<file path="src/rtl/alu_pkg.sv">
// alu_pkg: shared opcode/state types and the legal-opcode mask for alu_arbiter.
package alu_pkg;

  typedef enum logic [2:0] {
    OP_ADD = 3'b000,
    OP_SUB = 3'b001,
    OP_AND = 3'b010,
    OP_OR  = 3'b011,
    OP_SLT = 3'b101
  } alu_op_e;

  typedef enum logic [1:0] {
    ST_IDLE = 2'd0,
    ST_EXEC = 2'd1,
    ST_RESP = 2'd2
  } alu_state_e;

  // Bit k set means opcode k is implemented; 100, 110 and 111 are illegal.
  localparam logic [7:0] ALU_LEGAL_MASK = 8'b0010_1111;

  function automatic logic alu_is_legal(input logic [2:0] op);
    return ALU_LEGAL_MASK[op];
  endfunction

endpackage

</file>
<file path="src/rtl/alu_rr_pick.sv">
// alu_rr_pick: 2-way grant picker. Round-robin by default; with
// ALU_ARBITER_FIXED_PRIO_EN defined, requester 0 always wins a contention
// and no priority state exists.
module alu_rr_pick (
`ifndef ALU_ARBITER_FIXED_PRIO_EN
  input  logic       i_clk,
  input  logic       i_rst_n,
  input  logic       i_update,
`endif
  input  logic [1:0] i_valid,
  output logic       o_any,
  output logic       o_grant
);

  assign o_any = |i_valid;

`ifdef ALU_ARBITER_FIXED_PRIO_EN
  // Requester 1 only wins when it is the sole requester.
  assign o_grant = i_valid[1] & ~i_valid[0];
`else
  // r_ptr names the requester favoured on the next contention.
  logic r_ptr;

  // Contention follows the pointer; a single requester is granted directly.
  assign o_grant = (&i_valid) ? r_ptr : (i_valid[1] & ~i_valid[0]);

  // Pointer moves to the other requester after every transfer.
  always_ff @(posedge i_clk or negedge i_rst_n) begin
    if (!i_rst_n) begin
      r_ptr <= 1'b0;
    end else if (i_update) begin
      r_ptr <= ~o_grant;
    end
  end
`endif

endmodule

</file>
<file path="src/rtl/alu_arbiter.sv">
// alu_arbiter: two requesters share one registered ALU, one operation in
// flight at a time (IDLE -> EXEC -> RESP). Build option
// ALU_ARBITER_FIXED_PRIO_EN selects fixed priority to requester 0 instead
// of round-robin.
module alu_arbiter #(
  parameter int DATA_WIDTH    = 32,
  parameter int ALUCTRL_WIDTH = 3
) (
  input  logic                       i_clk,
  input  logic                       i_rst_n,
  input  logic [1:0]                 i_req_valid,
  output logic [1:0]                 o_req_ready,
  input  logic [2*ALUCTRL_WIDTH-1:0] i_req_ctrl,
  input  logic [2*DATA_WIDTH-1:0]    i_req_op1,
  input  logic [2*DATA_WIDTH-1:0]    i_req_op2,
  output logic                       o_rsp_valid,
  input  logic                       i_rsp_ready,
  output logic                       o_rsp_id,
  output logic [DATA_WIDTH-1:0]      o_rsp_data,
  output logic                       o_rsp_eq,
  output logic                       o_rsp_err
);

  import alu_pkg::*;

  alu_state_e               r_state;
  logic [ALUCTRL_WIDTH-1:0] r_ctrl;
  logic [DATA_WIDTH-1:0]    r_op1;
  logic [DATA_WIDTH-1:0]    r_op2;
  logic                     r_id;
  logic                     r_rsp_valid;
  logic                     r_rsp_id;
  logic [DATA_WIDTH-1:0]    r_rsp_data;
  logic                     r_rsp_eq;
  logic                     r_rsp_err;

  logic                     w_any;
  logic                     w_grant;
  logic                     w_xfer;
  logic [DATA_WIDTH-1:0]    w_result;
  logic                     w_legal;
  logic                     w_eq;

  alu_rr_pick u_pick (
`ifndef ALU_ARBITER_FIXED_PRIO_EN
    .i_clk    (i_clk),
    .i_rst_n  (i_rst_n),
    .i_update (w_xfer),
`endif
    .i_valid  (i_req_valid),
    .o_any    (w_any),
    .o_grant  (w_grant)
  );

  // A transfer happens whenever anyone is valid while idle; the grantee is ready.
  assign w_xfer      = w_any && (r_state == ST_IDLE);
  assign o_req_ready = w_xfer ? (w_grant ? 2'b10 : 2'b01) : 2'b00;

  assign w_legal = alu_is_legal(3'(r_ctrl));
  assign w_eq    = (r_op1 == r_op2);

  // ALU datapath on the latched operands; illegal opcodes yield zero.
  always_comb begin
    w_result = '0;
    case (r_ctrl)
      ALUCTRL_WIDTH'(OP_ADD): w_result = r_op1 + r_op2;
      ALUCTRL_WIDTH'(OP_SUB): w_result = r_op1 - r_op2;
      ALUCTRL_WIDTH'(OP_AND): w_result = r_op1 & r_op2;
      ALUCTRL_WIDTH'(OP_OR):  w_result = r_op1 | r_op2;
      ALUCTRL_WIDTH'(OP_SLT): w_result = {{(DATA_WIDTH-1){1'b0}}, (r_op1 < r_op2)};
      default:                w_result = '0;
    endcase
  end

  // Control FSM: latch on transfer, register result in EXEC, hold in RESP.
  always_ff @(posedge i_clk or negedge i_rst_n) begin
    if (!i_rst_n) begin
      r_state     <= ST_IDLE;
      r_ctrl      <= '0;
      r_op1       <= '0;
      r_op2       <= '0;
      r_id        <= 1'b0;
      r_rsp_valid <= 1'b0;
      r_rsp_id    <= 1'b0;
      r_rsp_data  <= '0;
      r_rsp_eq    <= 1'b0;
      r_rsp_err   <= 1'b0;
    end else begin
      case (r_state)
        ST_IDLE: begin
          if (w_any) begin
            r_state <= ST_EXEC;
            r_id    <= w_grant;
            r_ctrl  <= w_grant ? i_req_ctrl[ALUCTRL_WIDTH +: ALUCTRL_WIDTH]
                               : i_req_ctrl[0 +: ALUCTRL_WIDTH];
            r_op1   <= w_grant ? i_req_op1[DATA_WIDTH +: DATA_WIDTH]
                               : i_req_op1[0 +: DATA_WIDTH];
            r_op2   <= w_grant ? i_req_op2[DATA_WIDTH +: DATA_WIDTH]
                               : i_req_op2[0 +: DATA_WIDTH];
          end
        end
        ST_EXEC: begin
          r_state     <= ST_RESP;
          r_rsp_valid <= 1'b1;
          r_rsp_id    <= r_id;
          r_rsp_data  <= w_result;
          r_rsp_eq    <= w_eq;
          r_rsp_err   <= ~w_legal;
        end
        ST_RESP: begin
          if (i_rsp_ready) begin
            r_state     <= ST_IDLE;
            r_rsp_valid <= 1'b0;
          end
        end
        default: begin
          r_state     <= ST_IDLE;
          r_rsp_valid <= 1'b0;
        end
      endcase
    end
  end

  assign o_rsp_valid = r_rsp_valid;
  assign o_rsp_id    = r_rsp_id;
  assign o_rsp_data  = r_rsp_data;
  assign o_rsp_eq    = r_rsp_eq;
  assign o_rsp_err   = r_rsp_err;

endmodule
</file>
<file path="config.mk">
export PLATFORM = ihp-sg13g2
export DESIGN_NAME = alu_arbiter
export DESIGN_NICKNAME = d
export VERILOG_FILES = /design/src/rtl/alu_pkg.sv /design/src/rtl/alu_rr_pick.sv /design/src/rtl/alu_arbiter.sv
export SDC_FILE = /design/constraint.sdc
export NUM_CORES = 1
export LEC_CHECK = 0
export BUFFER_PORTS_ARGS = -buffer_cell sg13g2_buf_2
export CAP_MARGIN = 20
export CORE_AREA = 18 18 196 199
export DETAILED_ROUTE_END_ITERATION = 8
export DIE_AREA = 0 0 214 217
export GPL_ROUTABILITY_DRIVEN = 0
export PLACE_DENSITY = 0.86
export REMOVE_ABC_BUFFERS = 1
export SYNTH_ARGS = -nofsm -noshare
export SYNTH_HDL_FRONTEND = slang
export SYNTH_HIERARCHICAL = 1
export SYNTH_SLANG_ARGS = --single-unit
</file>
<file path="constraint.sdc">
create_clock -name i_clk -period 2.35 [get_ports i_clk]
set_clock_uncertainty 0.15 [all_clocks]
set_input_delay 0.47 -clock i_clk [delete_from_list [all_inputs] [get_ports i_clk]]
set_output_delay 0.47 -clock i_clk [all_outputs]
set_load 0.01 [all_outputs]
</file>
; ---- After elaboration in Yosys (flattened, before gate mapping)
; Memory sizes are Yosys's and may differ from the RTL's.
; Cells that the tools add are included.
[totals]
regBits = 107
mem_bits_ro = 8
input_bits = 139
out_inout_bits = 38
wordCells = 53
mem_count = 1
[memory_table]
columns = memory, words, width, read_ports, rd_clocked_by_memory_dff, wr, line_no
row1 = (name not given), 8, 1, 1, 0, 0, alu_pkg.sv:22  ; return ALU_LEGAL_MASK[op];
[classes]
add_sub_neg = 2
magnitude_cmp = 2
eq_ne = 9
mux = 13
n_bitwise = 7
reduce_logical = 8
[op_table]
columns = cell, n
row1 = 32-bit case mux with 5 select lines, 1
row2 = 32-bit two-way mux, 2
row3 = 32-bit adder, 1
row4 = 32-bit bitwise AND, 1
row5 = 32-bit equality test, 1
row6 = 32-bit less-than comparator, 1
row7 = 32-bit bitwise OR, 1
row8 = 32-bit subtractor, 1
row9 = 2-bit two-way mux, 4
row10 = 2-bit AND reduction, 4
row11 = 3-bit by 2-bit equality test with 1-bit output (second input constant), 2
row12 = 2-bit case mux with 3 select lines, 1
row13 = 3-bit by 4-bit less-than comparator with 1-bit output (second input constant), 1
row14 = 2-bit != test (second input constant), 2
row15 = 1-bit inverter, 4
row16 = 3-bit by 1-bit equality test with 1-bit output (second input constant), 1
row17 = 3-bit equality test (second input constant), 1
row18 = 3-bit zero test, 1
row19 = 1-bit two-way mux, 3
row20 = 3-bit two-way mux, 1
row21 = 1-bit case mux with 3 select lines, 1
row22 = 2-bit by 1-bit equality test with 1-bit output (second input constant), 1
row23 = 2-bit equality test (second input constant), 1
row24 = 2-bit zero test, 1
row25 = 3 further kinds, 3

; ---- Logic depth before layout (Yosys ltp)
; Gate-level depths: netlist (run 1).
[logic_depth]
depth_word = 5
ltp_mapped = 16
ltp_nobuf = 12

; ---- Cells and area by module
; Netlist (run 1), hierarchy kept.
[by_module_without_submodules]
columns = module, n_inst, cells_per_inst, area_per_inst_um2, seq_area_each_um2
row1 = alu_arbiter, 1, 1274, 16392.1, 5192.8
row2 = alu_rr_pick, 1, 7, 101.6, 49.0

; ---- Worst setup path before layout (run 1)
; OpenSTA, ideal clock, no wires.
[synth_path]
path_type = register to register
startpoint = reg r_op2[0]
endpoint = reg r_rsp_data[26], in the netlist o_rsp_data[26]
setup_time_ns = 0.122
arrival_time_ns = 1.970
required_time_ns = 2.078
slack_ns = 0.108
stages_incl_launch_ff = 16
path_buffers = 3
synth_period_minus_slack_ns = 2.242
cell_sequence = dfrbpq_1 -> buf_8 -> nor2b_2 -> nand2_1 -> a221oi_1 -> or3_2 -> nand4_1 -> a22oi_1 -> buf_4 -> nor4_2 -> or4_1 -> buf_4 -> a221oi_1 -> or4_1 -> and4_1 -> o21ai_1
[synth_via]
elab_chain_cells = 2
word_cells_on_any_way = 3
classes_between = add/sub (2) / mux (1)
[synth_lines]
columns = element, line_no
row1 = from (decl), alu_arbiter.sv:29  ; logic [DATA_WIDTH-1:0] r_op2;
row2 = from (signal assigned), alu_arbiter.sv:98  ; r_op2 <= w_grant ? i_req_op2[DATA_WIDTH +: DATA_WIDTH]
row3 = 32-bit subtractor / 32-bit adder (equally long branches), "alu_arbiter.sv:67, alu_arbiter.sv:66"
row4 = 32-bit case mux with 5 select lines (*), alu_arbiter.sv:65  ; case (r_ctrl)
row5 = to (signal assigned), alu_arbiter.sv:106  ; r_rsp_data <= w_result;
row6 = to (decl), alu_arbiter.sv:33  ; logic [DATA_WIDTH-1:0] r_rsp_data;
; Mark *: on every way between the ends. The rest lies on a longest branch, timed or not.
; A chain may end at the register's enable or synchronous reset.

; ---- Worst setup path after layout (run 1)
; Same ends and word-level chain as after synthesis.

==> results.toml, run 1 <==
[run_status]
status = "finished, violations left"
violations = "max-fanout violations, negative setup slack"

[final_layout]
multiInputGateArea_sq_mm = 0.009970
area_growth_pct = 19.24
fin_util_pct = 62.33
nFillCells = 1676
seqCellArea_sq_mm = 0.005255
drive_gt1_share_pct = 16.16
antenna_cells = 0
nets = 1708

[timing]
fmax_ghz = 0.4132
slew_violations = 0
rsz0062_at_grt = "yes"
min_period_ps = 2420
fin_hold_ws_ps = 136.2
hold_viol_final = 0
worst_slack_ps = -70.28
max_slew_margin_pct = 78.41
drv_fanout = 1
finalCritPeriodShare_pct = 103.0
setup_viol = 7
worstMarginPinSlew_ps = 541.4

[cts]
cts_max_level = 4
cts_sinks = 107
cts.clk_slew.worst_paths_ps = 30
numCtsBuffers = 17
cts_tree = "done"
holdBufCountCts = 0
root_buffer = "buf_8"
cts_buffer_depth = 2
worstSkewPairLatency_ps = 300

[global_route]
grt_pass1_wl_um = 61910
grt_max_degree = 17
grt_antenna_before_repair = 0
grt_overflow_total = 0
grtUsageTotal_pct = 11.14
grt_pass1_vias = 9384

[route]
drtIter0Drc = 740
vias_per_cell = 6.565
first_pass_iters = 5
avgRoutedWirePerCell_um = 26.20
antenna_left = 0
wirelength_um = 41180
drcViolationCount = 0
vias = 10320

[floorplan]
die_h_um = 217
taps = 0
rows = 47
die_w_um = 214
dieArea_sq_mm = 0.04644
core_sq_mm = 0.03155
io_pins = 177
start_util_pct = 52.28

[critical_path]
slowest_delay_ps = 230
slowest_stage = "a221oi_1"
end_kind = "register"
cp_max_fo = 6
crit_type = "reg2reg"
cp.arrival_ps = 2460
required_ps = 2390
cp-start-kind = "register"
cp_cell_sequence = "nor2b_2 -> o21ai_1 -> a221oi_1 -> or3_2 -> nand4_1 -> a22oi_1 -> buf_2 -> nor4_2 -> or4_1 -> a221oi_1 -> or3_1 -> and4_1 -> o21ai_1"

[synthesis]
synth_cell_types = 36
syn_inst = 1281
yosysTopAreaCell = "dfrbpq_1"
ys_dominant_reg_cell = "dfrbpq_1"
syn_area_per_cell_sq_um = 12.88
yosys_warnings = 4
ys_seq_area_share_pct = 31.78
synth_area_leaders = "dfrbpq_1, o21ai_1, a21oi_1"
synth_area_sq_mm = 0.01649
ys_seq_elements = 107
yosysTopAreaCellShare_pct = 31.78

[place]
port_buffers = 176
hpwl_um = 32520

[min_path]
hp-class = "reg2reg"

[job]
cap_violations = 0
## registers in the layout, summed over array words and instances, names as in the netlist
signal / cells
o_rsp_data: 32
r_op1: 32
r_op2: 32
r_ctrl: 3
r_state: 2
o_rsp_eq: 1
o_rsp_err: 1
o_rsp_id: 1
o_rsp_valid: 1
r_id: 1
u_pick/r_ptr: 1
## final timing paths
path,startpoint,end,slack [ps],depth (start not counted)
max,r_op2[0]$_DFFE_PN0P_,o_rsp_data[26]$_DFFE_PN0P_,-70,13
min,o_rsp_data[23]$_DFFE_PN0P_,o_rsp_data[23]$_DFFE_PN0P_,140,2
max reg2reg,r_op2[0]$_DFFE_PN0P_,o_rsp_data[26]$_DFFE_PN0P_,-70,13
min reg2reg,o_rsp_data[23]$_DFFE_PN0P_,o_rsp_data[23]$_DFFE_PN0P_,140,2
max in group asynchronous,i_rst_n,r_op2[16]$_DFFE_PN0P_,1220,3
min in group asynchronous,i_rst_n,r_ctrl[0]$_DFFE_PN0P_,240,1
## kinds of logic after synthesis
| logic type | share of synthesized area (%) |
|---|---|
| buffers and inverters | 8.547 |
| flip-flops | 31.78 |
| AO/OA/AOI/OAI | 24.03 |
| multiplexers | 5.390 |
| XOR/XNOR | 5.456 |
| AND/OR/NAND/NOR | 24.80 |
## layer usage
metal | global-route usage, % | routed length [um] | up-vias
Metal1 | - | - | 5100
Metal2 | 29.24 | 21100 | 4614
Metal3 | 16.10 | 16490 | 596
Metal4 | 0.5401 | 3536 | 10
Metal5 | 0 | 56 | -
## layout make-up
cell class / instances / area share, %
inverters: 64 / 1.780
flip-flops and latches: 107 / 26.72
clock inverters: 5 / 0.1384
repair buffers: 398 / 16.86
multi-input cells: 981 / 50.69
clock buffers: 17 / 3.810
## metrics by stage
stage / TNS [ps] / instances / setup WS, ps / area (sq um)
global route: -2238 / 1572 / -191.3 / 19670
floorplan: -207890 / 1152 / -3285 / 15440
global placement: 0 / 1505 / 28.59 / 18330
detailed placement: -207.0 / 1505 / -92.07 / 18330
finish: -313.0 / 1572 / -70.28 / 19670
CTS: 0 / 1531 / 0.6215 / 19150
## synth_stat cells, types with 37 or more instances
library cell,count
a21oi_1,146
buf_1,99
inv_1,63
dfrbpq_1,107
nor2_1,98
nand2_1,142
xnor2_1,39
mux2_1,49
a221oi_1,39
nor3_1,41
nor2b_1,45
nand3_1,37
o21ai_1,168
## timing repair
| item | 4_1_cts | 5_1_grt |
|---|---|---|
| pin swaps | 9 | 64 |
| setup endpoints to repair | 5 | 16 |
| gates resized for setup | 5 | 35 |
| setup buffers | 4 | 42 |
## cells in the final DEF, fill, tap and decap left out, types with 45 or more instances in the layout
cell type / count
a21oi_1: 142
buf_1: 202
buf_2: 191
dfrbpq_1: 100
inv_1: 68
mux2_1: 49
nand2_1: 141
nor2_1: 96
nor2b_1: 45
o21ai_1: 168
## worst max-delay path: cells and delay by family (launching register included)
family	cells	cell delay (ps)
simple gates	7	1030
buf+inv	1	160
compound gates	5	790
flops	1	190
Power of run 1 is not shown: default switching activity piles up to over one toggle a cycle in this logic, so the estimate is an artifact.
==> run 2: changes to the inputs <==
==> constraint.sdc (replaced) <==
create_clock -name i_clk -period 2.2 [get_ports i_clk]
set_clock_uncertainty 0.15 [all_clocks]
set_input_delay 0.44 -clock i_clk [delete_from_list [all_inputs] [get_ports i_clk]]
set_output_delay 0.44 -clock i_clk [all_outputs]
set_load 0.01 [all_outputs]
==> results.toml, run 2 (synthesized netlist as in run 1, its figures left out) <==
[cts]
cts_max_level = 4
root_buffer = "buf_8"
cts_buffer_depth = 2
worstSkewPairLatency_ps = 310
numCtsBuffers = 17
cts.clk_slew.worst_paths_ps = 30
cts_tree = "done"
cts_sinks = 107
holdBufCountCts = 0

[floorplan]
core_sq_mm = 0.03155
io_pins = 177
dieArea_sq_mm = 0.04644
die_h_um = 217
start_util_pct = 52.28
taps = 0
die_w_um = 214
rows = 47

[final_layout]
drive_gt1_share_pct = 18.25
area_growth_pct = 26.31
nFillCells = 1575
antenna_cells = 0
final_common_cell = "buf_1"
layout_common_cells = "buf_1, buf_2, o21ai_1"
nets = 1840

[timing]
slew_violations = 0
setup_viol = 18
fmax_ghz = 0.4190
min_period_ps = 2387
rsz0062_at_grt = "yes"
hold_viol_final = 0
finalCritPeriodShare_pct = 108.5
worst_slack_ps = -186.8
worstMarginPinSlew_ps = 490.8
finalSetupTns_ps = -1839
drv_fanout = 1
max_slew_margin_pct = 80.42

[place]
hpwl_um = 32950
port_buffers = 176

[route]
dr_wl_metal4_um = 5380
vias = 11221
antenna_left = 0
wirelength_um = 45990
dr_wl_metal3_um = 17850
drcViolationCount = 0
vias_per_cell = 6.585
drtIter0Drc = 1031
first_pass_iters = 5
avgRoutedWirePerCell_um = 26.99
wl_metal2_um = 22620

[critical_path]
cp_top_family = "compound AO/OA/AOI/OAI gates"
rr_worst_depth = 15
worst-path-buf-inv = 3
cp-start-kind = "register"
slowest_delay_ps = 220
required_ps = 2230
cp.arrival_ps = 2420
r2r-end = "o_rsp_data[16]$_DFFE_PN0P_"
regToRegStartpoint = "r_op2[4]$_DFFE_PN0P_"
cp_max_fo = 4
crit_type = "reg2reg"
reg2reg_slack_ps = -190
end_kind = "register"
slowest_stage = "a221oi_1"
cp_cell_sequence = "buf_8 -> xnor2_1 -> nor3_2 -> a221oi_1 -> a21o_1 -> nand3_1 -> a221oi_1 -> buf_1 -> nor3_1 -> a21o_1 -> o21ai_1 -> buf_1 -> a21oi_2 -> o21ai_1 -> a22oi_1"

[min_path]
holdCritStartpoint = "o_rsp_data[17]$_DFFE_PN0P_"
worstHoldPathCells = 2
hold_end = "o_rsp_data[17]$_DFFE_PN0P_"
hp-class = "reg2reg"

[global_route]
grt_antenna_before_repair = 0
grt_pass1_vias = 10161
grt_pass1_wl_um = 68080
grt_max_degree = 17
grt_overflow_total = 0
grtUsageTotal_pct = 12.38

[run_status]
status = "finished, violations left"
violations = "max-fanout violations, negative setup slack"

[job]
cap_violations = 0
## run 2: cell count changes in the layout (fill, tap and decap cells not counted), sizes merged
cell	delta
buf	+132
## run 2: worst max path at each step
stage,from,end,slack [ps],cells past startpoint
after detailed placement,r_op1[16]$_DFFE_PN0P_,o_rsp_data[30]$_DFFE_PN0P_,-70,13
after global routing,r_op1[16]$_DFFE_PN0P_,o_rsp_data[16]$_DFFE_PN0P_,-330,24
after CTS,r_op2[0]$_DFFE_PN0P_,o_rsp_data[26]$_DFFE_PN0P_,-30,13
final,r_op2[4]$_DFFE_PN0P_,o_rsp_data[16]$_DFFE_PN0P_,-190,15
after floorplan,i_req_valid[0],o_req_ready[0],-3380,4
after global placement,r_op2[0]$_DFFE_PN0P_,o_rsp_data[26]$_DFFE_PN0P_,-7,13
## run 2: cell type report
cell class	count	area, sq um	share of cell area, %
multi-input combinational	981	10050	48.25
sequential	107	5278	25.33
timing repair buffer	530	4378	21.01
clock buffer	17	749.3	3.597
inverter	64	350.2	1.681
clock inverter	5	27.22	0.1306
## run 2: tightest hold or removal path: cells and delay by family, from the launching register on
| kind | cells | cell delay [ps] |
|---|---|---|
| DFF | 1 | 180 |
| AOI/OAI and AO/OA | 1 | 40 |
| and+or+nand+nor | 1 | 40 |
## run 2: what timing repair did
item / in CTS / in global routing
resized for setup: 27 / 61
setup endpoints to repair: 11 / 27
pin swaps: 39 / 81
hold endpoints to repair: 0 / 0
setup buffers: 108 / 44
## run 2: layer usage
layer / vias to the layer above / part of all wire [%] / global-route usage [%]
Metal5: - / 0.32 / 0
Metal1: 5355 / - / -
Metal3: 815 / 39 / 17.39
Metal2: 5024 / 49 / 32.36
Metal4: 27 / 12 / 1.387
## run 2: stage by stage
step / std cells / util, % / area [sq um] / setup WS [ps] / hold WS (ps)
after floorplan: 1152 / - / 15440 / -3375 / 127.7
after CTS: 1695 / 64.92 / 20480 / -26.23 / 140.6
final: 1704 / 66.03 / 20830 / -186.8 / 137.4
after global routing: 1704 / 66.03 / 20830 / -329.4 / 152.3
after global placement: 1566 / 59.64 / 18820 / -6.531 / 121.3
after detailed placement: 1566 / 59.64 / 18820 / -69.54 / 130.5
Power of run 2 is left out for the same reason.
